==> config.mk <==
export PLATFORM = asap7
export DESIGN_NAME = regfile_writeback_flat
export DESIGN_NICKNAME = d
export VERILOG_FILES = /design/src/rtl/xm23_pkg.sv /design/src/rtl/regfile_writeback_if.sv /design/src/rtl/regfile_writeback_merge.sv /design/src/rtl/regfile_writeback.sv /design/src/flat_wrapper.sv
export SDC_FILE = /design/constraint.sdc
export NUM_CORES = 1
export LEC_CHECK = 0
export BUFFER_PORTS_ARGS = -buffer_cell BUFx2_ASAP7_75t_R
export CAP_MARGIN = 30
export CORE_UTILIZATION = 43
export CORNER = WC
export CTS_CLUSTER_DIAMETER = 15
export CTS_CLUSTER_SIZE = 8
export DETAILED_ROUTE_END_ITERATION = 7
export GPL_TIMING_DRIVEN = 0
export HOLD_SLACK_MARGIN = 2.0
export PLACE_DENSITY = 0.75
export RECOVER_POWER = 50
export SYNTH_ARGS = -nofsm -noshare
export SYNTH_HDL_FRONTEND = slang
export SYNTH_SLANG_ARGS = --single-unit
==> constraint.sdc <==
# times in ps, capacitances in fF
create_clock -name clk -period 1520 [get_ports clk]
set_clock_uncertainty 15 [all_clocks]
set_input_delay 76 -clock clk [delete_from_list [all_inputs] [get_ports clk]]
set_output_delay 76 -clock clk [all_outputs]
set_load 3 [all_outputs]
==> src/rtl/xm23_pkg.sv <==
// xm23_pkg: shared types and constants for the register-file writeback stage
//    reg_idx_t  : 3-bit register index
//    gprc_t     : register-read view, bank 0 = GPRs, bank 1 = constant table
//    wb_entry_t : pending write held between capture and commit
//    CONST_TABLE: read-only bank 1 contents, index 0 in the low element
package xm23_pkg;
   typedef logic [2:0] reg_idx_t;
   typedef logic [1:0][7:0][15:0] gprc_t;
   typedef struct packed {
      logic        valid;
      reg_idx_t    dst;
      logic        byte_en;
      logic [15:0] val;
   } wb_entry_t;
   localparam logic [7:0][15:0] CONST_TABLE = {16'hFFFF, 16'd32, 16'd16, 16'd8,
                                               16'd4, 16'd2, 16'd1, 16'd0};
endpackage

==> src/rtl/regfile_writeback_if.sv <==
// regfile_writeback_if: execute-stage write request, pipeline control and forwarding bus
//    wb_valid_i/wb_dst_i/wb_byte_i/wb_val_i : write request from execute
//    stall_i/flush_i                         : pipeline control
//    fwd_valid_o/fwd_dst_o/fwd_val_o         : pending write forwarded to earlier stages
//    master drives the request side, slave is the writeback stage
interface regfile_writeback_if;
   import xm23_pkg::*;
   logic        wb_valid_i;
   reg_idx_t    wb_dst_i;
   logic        wb_byte_i;
   logic [15:0] wb_val_i;
   logic        stall_i;
   logic        flush_i;
   logic        fwd_valid_o;
   reg_idx_t    fwd_dst_o;
   logic [15:0] fwd_val_o;
   modport master (output wb_valid_i, wb_dst_i, wb_byte_i, wb_val_i, stall_i, flush_i,
                   input  fwd_valid_o, fwd_dst_o, fwd_val_o);
   modport slave  (input  wb_valid_i, wb_dst_i, wb_byte_i, wb_val_i, stall_i, flush_i,
                   output fwd_valid_o, fwd_dst_o, fwd_val_o);
endinterface

==> src/rtl/regfile_writeback_merge.sv <==
// wb_merge: byte-write merge, a byte write replaces only bits [7:0]
//    old_val : current register contents
//    new_val : write data
//    byte_en : 1 selects byte write, 0 selects full word write
//    merged  : value to be written
module wb_merge (
   input  logic [15:0] old_val,
   input  logic [15:0] new_val,
   input  logic        byte_en,
   output logic [15:0] merged
);
   assign merged = byte_en ? {old_val[15:8], new_val[7:0]} : new_val;
endmodule

==> src/rtl/regfile_writeback.sv <==
// regfile_writeback: two-step writeback register and GPR array with constant bank
//    clk, rst  : clock, asynchronous active-high reset
//    wb        : write request, stall/flush and forwarding outputs (slave side)
//    gprc      : bank 0 GPRs, bank 1 constant table, to the register-read stage
//    pc_load_o : one-cycle pulse after a commit to R7
//    WB_BYPASS_EN : when defined, the pending write shows in gprc one edge early
module regfile_writeback
   import xm23_pkg::*;
(
   input  logic                 clk,
   input  logic                 rst,
   regfile_writeback_if.slave   wb,
   output gprc_t                gprc,
   output logic                 pc_load_o
);
   logic [7:0][15:0] regs;
   wb_entry_t        pend;
   logic [15:0]      merged;

   // one merge serves both the commit and the forwarded value, so they can never disagree
   wb_merge u_merge (
      .old_val (regs[pend.dst]),
      .new_val (pend.val),
      .byte_en (pend.byte_en),
      .merged  (merged)
   );

   always_ff @(posedge clk or posedge rst) begin
      if (rst) begin
         regs      <= '0;
         pend      <= '0;
         pc_load_o <= 1'b0;
      end else begin
         pc_load_o <= 1'b0;
         if (wb.flush_i) begin
            pend.valid <= 1'b0;
         end else if (!wb.stall_i) begin
            if (pend.valid) begin
               regs[pend.dst] <= merged;
               pc_load_o      <= pend.dst == 3'd7;
            end
            pend <= '{valid: wb.wb_valid_i, dst: wb.wb_dst_i, byte_en: wb.wb_byte_i, val: wb.wb_val_i};
         end
      end
   end

   assign wb.fwd_valid_o = pend.valid;
   assign wb.fwd_dst_o   = pend.valid ? pend.dst : '0;
   assign wb.fwd_val_o   = pend.valid ? merged : '0;

`ifdef WB_BYPASS_EN
   always_comb begin
      gprc[1] = CONST_TABLE;
      gprc[0] = regs;
      if (pend.valid && !wb.stall_i) gprc[0][pend.dst] = merged;
   end
`else
   assign gprc = {CONST_TABLE, regs};
`endif
endmodule

==> src/flat_wrapper.sv <==
// flat-port wrapper written by rule: the top's interface ports become plain ports
module regfile_writeback_flat import xm23_pkg::*;
  (clk, rst, gprc, pc_load_o, wb_wb_valid_i, wb_wb_dst_i, wb_wb_byte_i, wb_wb_val_i, wb_stall_i, wb_flush_i, wb_fwd_valid_o, wb_fwd_dst_o, wb_fwd_val_o);
  regfile_writeback_if wb_i ();
  input  logic clk;
  input  logic rst;
  output gprc_t gprc;
  output logic pc_load_o;
  input wire logic [$bits(wb_i.wb_valid_i)-1:0] wb_wb_valid_i;
  input wire logic [$bits(wb_i.wb_dst_i)-1:0] wb_wb_dst_i;
  input wire logic [$bits(wb_i.wb_byte_i)-1:0] wb_wb_byte_i;
  input wire logic [$bits(wb_i.wb_val_i)-1:0] wb_wb_val_i;
  input wire logic [$bits(wb_i.stall_i)-1:0] wb_stall_i;
  input wire logic [$bits(wb_i.flush_i)-1:0] wb_flush_i;
  output wire logic [$bits(wb_i.fwd_valid_o)-1:0] wb_fwd_valid_o;
  output wire logic [$bits(wb_i.fwd_dst_o)-1:0] wb_fwd_dst_o;
  output wire logic [$bits(wb_i.fwd_val_o)-1:0] wb_fwd_val_o;
  assign wb_i.wb_valid_i = wb_wb_valid_i;
  assign wb_i.wb_dst_i = wb_wb_dst_i;
  assign wb_i.wb_byte_i = wb_wb_byte_i;
  assign wb_i.wb_val_i = wb_wb_val_i;
  assign wb_i.stall_i = wb_stall_i;
  assign wb_i.flush_i = wb_flush_i;
  assign wb_fwd_valid_o = wb_i.fwd_valid_o;
  assign wb_fwd_dst_o = wb_i.fwd_dst_o;
  assign wb_fwd_val_o = wb_i.fwd_val_o;
  regfile_writeback u_core (.clk(clk), .rst(rst), .wb(wb_i), .gprc(gprc), .pc_load_o(pc_load_o));
endmodule
==> impl_metrics.ini, run 1 <==
[min_path]
whs_path_depth = 3
min_path_type = in -> reg
hp-start = wb_wb_val_i[0]
hold_end = u_core.pend[0]$_DFFE_PP0P_

[cts]
tritoncts = built
clock-sinks = 150
cts-root-buf = BUFx4
clkLatencyLatePin_ps = 125
cts-resized-gates = 0
cts_setup_buffers = 0
cts_inserted_buffers = 17
clkTransAtPathRegs_ps = 24
cts-htree-levels = 4
clock_path_buffers = 2
hold_buffers = 37

[sta]
max_freq_mhz = 1355
grt_setup_unrepaired = no
period_share = 0.4856
hold_violations = 0
worst_pin_slew_ps = 274.1
finalSetupViolCount = 0
fin_crit_ps = 738.1
fin_tns_setup_ps = 0
drv_slew = 0
slew_headroom = 0.1434

[floorplanning]
die-area_sq_um = 351.1
rows = 61
ios = 302
core_sq_um = 274.8
fp.dieH_microns = 18.74
die_x_microns = 18.74
initial_core_util = 0.4384

[setup_path]
crit_required_ps = 1429
r2r_start = u_core.pend[17]$_DFFE_PP0P_
end_kind = output pin
cp-startpoint = u_core.pend[17]$_DFFE_PP0P_
path_max_fanout = 10
r2r_cells = 6
path_class = reg -> out
start_kind = flop
r2r_slack_ps = 997
cp.arrival_ps = 647
r2r_end = u_core.gprc[72]$_DFFE_PP0P_

[synth]
synth_cells = 911
synth_cell_type_count = 25
syn_area_per_cell_sq_um = 0.1322
synth_largest_area_cell = DFFASRHQNx1
syn_area_sq_um = 120.5
synth_top_area_share = 0.4720
synth_most_common_cell = BUFx2
ys_top_cells_by_count = BUFx2 (161), DFFASRHQNx1 (150), INVx1 (137)
ys_ff_latch = 150
synth_area_leaders = DFFASRHQNx1 (47%), OA21x2 (10%), BUFx2 (9.7%), NAND2x1 (7.8%), INVx1 (5.0%)
ys.flop_type = DFFASRHQNx1
ys_seq_area_frac = 0.4720
yosysWarnings = 1
synth-async-reset-ratio = 1.000

[detailed_routing]
routed_wl_microns = 3062
num_vias = 9331
wl_per_cell_microns = 1.970
viasPerCell = 6.005
drc = 0
detail-route-antenna-nets = 0
drtIter0Drc = 227
dr.pass1.iters = 4

[global_route]
grt_max_degree = 40
grt_pass1_vias = 8493
gr-usage-all-layers = 0.1046
grt_first_pass_wirelength_microns = 4552
grt-ovfl-total = 0

[cells_and_area]
areaGrowthSynthToFinish_pct = 29.95
drive_above_1_share = 0.4344
nets = 1444
antennaDiodeCount = 0
fin_util = 0.5697

[power]
ir_drop_mv = 0.9860
power.leakage_nw = 1751
pwr_density_cell_nw_per_um2 = 2057

[placement]
place_congestion = 0.5919
io_buffers = 171
place_hpwl_microns = 2391

[flow_run]
cap_violations = 0

[status]
status = finished, final reports clean
==> cell families (layout without fill, tap and decap cells) <==
family / Yosys count / in the layout / share of synthesized area
buffers and inverters: 325 / 570 / 0.1708
AO/OA/AOI/OAI: 225 / 225 / 0.2022
AND/OR/NAND/NOR: 209 / 209 / 0.1543
flip-flops: 150 / 150 / 0.4720
other: 2 / 278 / 0.0007261
==> per-layer routing <==
layer  GRT usage  wire length (microns)  share of wire  up-vias
M1             -                      -              -     3478
M2        0.2355                   1048           0.34     4859
M3        0.2085                   1446           0.47      806
M6             0                      0              0        0
M7             0                      0              0        -
M5       0.02971                    148          0.048        0
M4       0.04108                    418           0.14      188
==> registers in the layout (all words and copies together), names as in the netlist <==
register	cells
u_core.pend	20
u_core.gprc	128
u_core.wb.fwd_valid_o	1
u_core.pc_load_o	1
==> critical path, stage by stage, from the launching register on <==
cell and delay [ps]:
DFFASRHQNx1 123, BUFx2 79, BUFx2 69, OA211x2 60
OR3x1 55, AO31x2 55, AND2x2 41, BUFx2 36
==> layout make-up <==
type / count / area (sq um)
plain buffers: 186 / 14.29
clock buffers: 19 / 3.645
clock inverters: 13 / 1.414
fillers: 1538 / 118.3
inverters: 139 / 6.153
multi-input cells: 434 / 42.95
flip-flops and latches: 150 / 56.86
well taps: 122 / 3.558
tie cells: 278 / 12.16
repair buffers: 213 / 15.53
==> cell usage in the layout (no fill, tap or decap) <==
master,n
AND2x2,13
AND3x1,31
AND3x4,1
AO21x1,36
AO31x2,8
AOI21x1,28
BUFx10,17
BUFx12f,1
BUFx2,378
BUFx3,17
BUFx4,1
BUFx6f,4
CKINVDCx6p67,1
DFFASRHQNx1,150
INVx1,137
INVx3,6
INVx4,3
INVx5,4
INVx6,1
NAND2x1,107
NAND2x2,1
NOR2x1,18
NOR2x2,2
OA211x2,32
OA21x2,121
OR2x2,10
OR3x1,25
OR3x2,1
TIEHIx1,172
TIELOx1,106
==> report_power, final <==
part	leakage [nW]	total [mW]	internal, mW	switching, mW
Clock	94.4	0.0805	0.0426	0.0377
Sequential	374	0.114	0.104	0.00994
Combinational	1280	0.127	0.0556	0.0705
Total	1750	0.322	0.202	0.118
==> how the worst max path moves through the flow <==
stage / endpoint / slack (ps) / cells after the start
finish: wb_fwd_val_o[8] / 782 / 7
global route: wb_fwd_val_o[8] / 768 / 7
CTS: wb_fwd_val_o[11] / 817 / 7
detailed placement: wb_fwd_val_o[11] / 956 / 7
global placement: u_core.gprc[17]$_DFFE_PP0P_ / 488 / 2
floorplan: u_core.gprc[0]$_DFFE_PP0P_ / 712 / 1
==> per-stage QoR <==
step | instance area, sq um | hold slack (ps) | worst slack (ps) | power (mW) | instances
after floorplan | 132.5 | 65.91 | 711.8 | 0.2090 | 1187
after global placement | 148.6 | 68.51 | 488.4 | 0.2416 | 1480
after detailed placement | 149.9 | 69.57 | 955.7 | 0.2422 | 1484
after CTS | 157.7 | 3.136 | 817.5 | 0.3233 | 1553
after global routing | 156.6 | 2.137 | 767.8 | 0.3318 | 1554
final | 156.6 | 6.793 | 781.9 | 0.3220 | 1554
No activity file was read; power rests on OpenSTA's default activity.
==> inputs of run 2 (changes only) <==
--- a/config.mk
+++ b/config.mk
@@ -5,6 +5,7 @@
 export SDC_FILE = /design/constraint.sdc
 export NUM_CORES = 1
 export LEC_CHECK = 0
+export ABC_AREA = 1
 export BUFFER_PORTS_ARGS = -buffer_cell BUFx2_ASAP7_75t_R
 export CAP_MARGIN = 30
 export CORE_UTILIZATION = 43
@@ -14,7 +15,7 @@
 export DETAILED_ROUTE_END_ITERATION = 7
 export GPL_TIMING_DRIVEN = 0
 export HOLD_SLACK_MARGIN = 2.0
-export PLACE_DENSITY = 0.75
+export PLACE_DENSITY = 0.74
 export RECOVER_POWER = 50
 export SYNTH_ARGS = -nofsm -noshare
 export SYNTH_HDL_FRONTEND = slang
==> constraint.sdc (replaced) <==
# times in ps, capacitances in fF
create_clock -name clk -period 730 [get_ports clk]
set_clock_uncertainty 15 [all_clocks]
set_input_delay 36.5 -clock clk [delete_from_list [all_inputs] [get_ports clk]]
set_output_delay 36.5 -clock clk [all_outputs]
set_load 3 [all_outputs]
==> run 2 against run 1 <==
The flow now finishes with violations (max-slew violations). Critical path type unchanged. Via count increased by 1.4%. Flip-flop and latch count did not move. Worst hold slack better by 0.57 ps. Core utilization is 0.10 points lower. Combinational power is 110% higher. Clock power is 110% higher. Non-clock buffer count up 35. Sequential power grew 96%. Cell count increased by 4.1%. Largest cell class unchanged.
==> impl_metrics.ini, run 2 <==
[detailed_routing]
drc = 0
drtIter0Drc = 200
routed_wl_microns = 3166
wl_per_cell_microns = 1.957
dr.pass1.iters = 4
num_vias = 9460
viasPerCell = 5.847
detail-route-antenna-nets = 0

[power]
pwr-share-clk = 0.260
switching_share = 0.4095
switchingPower_mw = 0.2723
internal_power_mw = 0.3907
share_comb_of_total_power = 0.404
pwr_density_cell_nw_per_um2 = 4028
seq_power_share = 0.337
p_total_mw = 0.6648
power.leakage_nw = 1878
ir_drop_mv = 1.566

[floorplanning]
die_x_microns = 19.14
ios = 302
rows = 63
core_sq_um = 290.3
initial_core_util = 0.4352
die-area_sq_um = 366.3
fp.dieH_microns = 19.14

[cells_and_area]
areaGrowthSynthToFinish_pct = 30.68
drive_above_1_share = 0.3599
layout_commonest_cell = BUFx2
largest_reg_flops = 128
antennaDiodeCount = 0
multi_input_area_sq_um = 45.97
fillerInstances = 1608
most-common-layout-cells = BUFx2 (405), TIEHIx1 (172), DFFASRHQNx1 (150), NOR2x1 (138), INVx1 (131)
nets = 1504
seq_area_sq_um = 56.86
final_cell_area_sq_um = 165.1

[synth]
synth-async-reset-ratio = 1.000
synth_compound_area_frac = 0.1424
synth_top_area_share = 0.4502
ys.flop_type = DFFASRHQNx1
ys_top_cells_by_count = DFFASRHQNx1 (150), BUFx2 (142), NOR2x1 (138)
synth_xor_area_frac = 0
synth_area_leaders = DFFASRHQNx1 (45%), NOR2x1 (9.6%), BUFx2 (8.2%), AOI21x1 (5.9%), AO21x1 (5.3%)
syn_area_sq_um = 126.3
ys_seq_area_frac = 0.4502
yosysWarnings = 1
synth_comb_area_leader = simple AND/OR/NAND/NOR gates
synth_largest_area_cell = DFFASRHQNx1
ys_ff_latch = 150
synth_most_common_cell = DFFASRHQNx1
synth_cells = 927
syn_area_per_cell_sq_um = 0.1363
synth_cell_type_count = 33
synth_fa_ha_area_frac = 0
synth_simple_gate_area_frac = 0.2215

[sta]
worst_pin_slew_ps = 339.4
max_freq_mhz = 1490
grt_setup_unrepaired = no
slew_headroom = -0.06065
drv_slew = 51
whs_ps = 7.367
fin_crit_ps = 670.9
finalSetupViolCount = 0
hold_violations = 0
period_share = 0.9191
fin_tns_setup_ps = 0

[cts]
clkTransAtPathRegs_ps = 26
tritoncts = built
clkLatencyLatePin_ps = 126
clock_path_buffers = 2
cts_inserted_buffers = 17
cts-htree-levels = 4
clock-sinks = 150
cts-root-buf = BUFx4

[setup_path]
end_kind = output pin
worst-path-buf-inv = 2
path_class = reg -> out
start_kind = flop
crit_chain = BUFx2, NOR2x2, NAND3x1, NAND3x1, OAI21x1, NOR2x2, BUFx2
r2r_slack_ps = 255
crit_slowest_cell = OAI21x1
cp.depth = 7
path_max_fanout = 10
critPathTopFamily = simple AND/OR/NAND/NOR gates
r2r_cells = 8
critPathMaxStageDelay_ps = 99
crit_required_ps = 679
cp.arrival_ps = 619

[placement]
place_congestion = 0.5483
post_dp_cell_area_sq_um = 155.8
place_hpwl_microns = 2425
io_buffers = 173

[min_path]
whs_path_depth = 5
min_path_type = in -> reg

[global_route]
gr-usage-all-layers = 0.1035
grt_max_degree = 51
grt_pass1_vias = 8713
grt-ovfl-total = 0
grt_first_pass_wirelength_microns = 4697

[status]
status = finished with violations
violations = max-slew violations

[flow_run]
cap_violations = 0
run 2: cell types whose count changed in the layout (fill, tap and decap cells not counted), sizes merged, moves of 20 or more:
cell   before  now
NOR2       20  150
OAI21       0   20
OA211      32    0
OA21      121    6
OR3        26    0
NAND3       0   30
AND3       32    9
NAND2     108   63
AOI21      28   64
AO21       36   84
BUF       418  452
run 2: repair_timing:
item                      in CTS  in global routing
hold endpoints to repair     137                 10
hold buffers                  71                 10
setup buffers                  0                  0
resized for setup              0                  0
run 2: cell families after synthesis:
group / count (synthesis)
AOI/OAI and AO/OA: 175
buffers and inverters: 321
DFF: 150
other: 2
and+or+nand+nor: 279
run 2: stage by stage:
stage,setup WS (ps),utilization,cells
2_1_floorplan,313.0,-,1203
3_3_place_gp,188.1,0.5329,1502
3_5_place_dp,215.8,0.5368,1505
4_1_cts,80.74,0.5716,1608
5_1_grt,38.32,0.5687,1618
6_report,59.06,0.5687,1618
run 2: cell type report:
| cell class | instances | area share |
|---|---|---|
| Buffer | 177 | 0.09690 |
| Tap cell | 126 | 0.02226 |
| Tie cell | 278 | 0.07367 |
| Inverter | 144 | 0.04081 |
| Clock buffer | 18 | 0.02085 |
| Clock inverter | 14 | 0.009010 |
| Sequential cell | 150 | 0.3445 |
| Timing Repair Buffer | 257 | 0.1135 |
| Multi-Input combinational cell | 454 | 0.2785 |
run 2: worst paths after layout:
kind                                             start                           to
max                        u_core.pend[18]$_DFFE_PP0P_             wb_fwd_val_o[13]
min                                    wb_wb_val_i[12]  u_core.pend[12]$_DFFE_PP0P_
max reg2reg                u_core.pend[17]$_DFFE_PP0P_  u_core.gprc[26]$_DFFE_PP0P_
min reg2reg                u_core.gprc[50]$_DFFE_PP0P_  u_core.gprc[50]$_DFFE_PP0P_
max in group asynchronous                          rst  u_core.gprc[92]$_DFFE_PP0P_
min in group asynchronous                          rst  u_core.gprc[51]$_DFFE_PP0P_
run 2: layer usage:
metal | global-route usage | up-vias | wire, microns
M1 | - | 3509 | -
M2 | 0.2277 | 5026 | 1098
M3 | 0.2167 | 730 | 1564
M4 | 0.03353 | 195 | 361
M5 | 0.02745 | 0 | 140
M6 | 0 | 0 | 0
M7 | 0 | - | 0
run 2: worst reg2reg max path, stage delays in order (launching register included):
cell         delay (ps)
DFFASRHQNx1          80
BUFx2                66
INVx8                35
BUFx12f              39
NAND2x1              24
NAND3x1              20
NAND3x1              42
OAI21x1              77
AOI21x1              40
run 2: power groups by stage:
stage	logic [mW]	registers (mW)	clock network (mW)
6_report	0.268	0.224	0.173
5_1_grt	0.281	0.226	0.180
4_1_cts	0.271	0.224	0.173
3_3_place_gp	0.260	0.228	0
2_1_floorplan	0.198	0.224	0
3_5_place_dp	0.264	0.227	0
==> inputs of run 3 (changes only) <==
==> constraint.sdc (replaced) <==
# times in ps, capacitances in fF
create_clock -name clk -period 630 [get_ports clk]
set_clock_uncertainty 15 [all_clocks]
set_input_delay 31.5 -clock clk [delete_from_list [all_inputs] [get_ports clk]]
set_output_delay 31.5 -clock clk [all_outputs]
set_load 3 [all_outputs]
==> run 3 against run 2 <==
The run still ends with max-slew violations unresolved. Die area unchanged. Worst hold slack improved by 16 ps. First-iteration DRC count increased by 5.5%. Count of clock-buffer cells in the layout unchanged. Sequential power increased by 16%. Combinational power increased by 18%. Flip-flop and latch count unchanged. Routed wire length increased by 0.22%. Total power increased by 17%. Global-route usage increased by 0.10 points. Sequential share of layout area decreased by 0.43 points. Cell count increased by 1.6%. Largest cell class unchanged.
==> impl_metrics.ini, run 3 (synthesis results as in run 2) <==
[floorplanning]
fp.dieH_microns = 19.14
ios = 302
initial_core_util = 0.4352
core_sq_um = 290.3
die_x_microns = 19.14
rows = 63
die-area_sq_um = 366.3

[global_route]
grt_max_degree = 51
grt_pass1_vias = 8840
grt_first_pass_wirelength_microns = 4739
grt-ovfl-total = 0
gr-usage-all-layers = 0.1045

[cells_and_area]
most-common-layout-cells = BUFx2 (430), TIEHIx1 (172), DFFASRHQNx1 (150), NOR2x1 (138), INVx1 (131)
areaGrowthSynthToFinish_pct = 32.33
fin_util = 0.5758
largest_reg_flops = 128
stdcell_count = 1644
drive_above_1_share = 0.3709
nets = 1530
layout_commonest_cell = BUFx2
antennaDiodeCount = 0

[power]
internal_power_mw = 0.4582
pwr-share-clk = 0.257
seq_power_share = 0.334
switchingPower_mw = 0.3168
pwr_density_cell_nw_per_um2 = 4648
share_comb_of_total_power = 0.409
ir_drop_mv = 1.821
power.leakage_nw = 1908
switching_share = 0.4078

[cts]
clkLatencyLatePin_ps = 126
tritoncts = built
clock_path_buffers = 2
clock-sinks = 150
cts_inserted_buffers = 17
cts-root-buf = BUFx4
cts-htree-levels = 4
clkTransAtPathRegs_ps = 26

[setup_path]
start_kind = flop
r2r_end = u_core.gprc[10]$_DFFE_PP0P_
worst-path-buf-inv = 2
r2r_start = u_core.pend[17]$_DFFE_PP0P_
r2r_slack_ps = 147
r2r_cells = 9
crit_required_ps = 584
crit_slowest_cell = DFFASRHQNx1
cp-startpoint = u_core.pend[19]$_DFFE_PP0P_
critPathTopFamily = simple AND/OR/NAND/NOR gates
cp.depth = 7
end_kind = output pin
cp.arrival_ps = 536
path_max_fanout = 10
path_class = reg -> out
crit_chain = BUFx2, NOR2x2, NAND3x1, NAND3x1, OAI21x1, NOR2x2, BUFx2
crit_end = wb_fwd_val_o[13]
critPathMaxStageDelay_ps = 82

[sta]
finalSetupViolCount = 0
grt_setup_unrepaired = no
fin_crit_ps = 582.8
drv_slew = 51
slew_headroom = -0.06154
hold_violations = 0
period_share = 0.9250
worst_pin_slew_ps = 339.7
fin_tns_setup_ps = 0
max_freq_mhz = 1716

[detailed_routing]
num_vias = 9548
m3_length_microns = 1565
wirelength_m2_microns = 1108
dr.pass1.iters = 3
viasPerCell = 5.808
drc = 0
wl_per_cell_microns = 1.930
routed_wl_microns = 3173
wl_m4_microns = 363
detail-route-antenna-nets = 0
drtIter0Drc = 211

[status]
status = finished with violations
violations = max-slew violations

[placement]
io_buffers = 173
dp_cells = 1505
place_congestion = 0.5483
place_hpwl_microns = 2425

[flow_run]
cap_violations = 0

[min_path]
min_path_type = in -> reg
[run 3: cell types whose count changed in the layout (fill, tap and decap cells not counted)]
cell,delta
BUFx2,+25
BUFx12f,+1
[run 3: final cells by class]
class                           instances  area [sq um]
Clock inverter                         14         1.487
Sequential cell                       150         56.86
Fill cell                            1586         123.1
Buffer                                177         16.18
Tap cell                              126         3.674
Clock buffer                           18         3.441
Tie cell                              278         12.16
Timing Repair Buffer                  283         20.63
Inverter                              144         6.736
Multi-Input combinational cell        454         45.97
[run 3: worst min-delay path by stage]
stage                   start                                end  slack, ps  depth (start not counted)
5_1_grt            wb_flush_i        u_core.gprc[93]$_DFFE_PP0P_         19                          7
6_report           wb_stall_i        u_core.gprc[93]$_DFFE_PP0P_         23                          7
3_5_place_dp              rst        u_core.gprc[51]$_DFFE_PP0P_         47                          2
3_3_place_gp   wb_wb_val_i[7]         u_core.pend[7]$_DFFE_PP0P_         53                          2
2_1_floorplan      wb_stall_i  u_core.wb.fwd_valid_o$_DFFE_PP0P_         27                          1
4_1_cts        wb_wb_dst_i[0]        u_core.pend[17]$_DFFE_PP0P_          3                          5
[run 3: repair_timing]
action	4_1_cts	5_1_grt
pin swaps	4	4
endpoints found under the setup margin	4	4
setup buffers	4	11
hold buffers	91	1
endpoints found under the hold margin	137	1
resized for setup	0	0
[run 3: worst reg2reg max path, delay by kind of cell, from the launching register on]
kind,cells,stage delay [ps]
buffers and inverters,4,203
AOI/OAI and AO/OA,2,66
DFF,1,80
and+or+nand+nor,3,87
[run 3: per-layer routing]
layer  up-vias  part of all wire  track usage
M6           0                 0            0
M2        5075              0.35       0.2288
M5           0             0.043      0.02812
M1        3561                 -            -
M4         192              0.11      0.03278
M7           -                 0            0
M3         720              0.49       0.2201
[run 3: power groups by stage]
| stage | registers (mW) | logic [mW] | clock network [mW] |
|---|---|---|---|
| floorplan | 0.260 | 0.229 | 0 |
| global placement | 0.264 | 0.301 | 0 |
| detailed placement | 0.264 | 0.305 | 0 |
| CTS | 0.260 | 0.317 | 0.201 |
| global route | 0.262 | 0.332 | 0.208 |
| finish | 0.260 | 0.317 | 0.200 |
[run 3: through the flow]
step	cell area, sq um	hold WS [ps]	setup WS, ps	total power [mW]
3_3_place_gp	154.7	52.89	93.13	0.5645
2_1_floorplan	138.4	26.52	218.0	0.4892
4_1_cts	167.7	3.201	0.1719	0.7780
5_1_grt	167.1	18.82	24.78	0.8021
6_report	167.1	23.18	47.24	0.7770
3_5_place_dp	155.8	47.25	120.8	0.5686
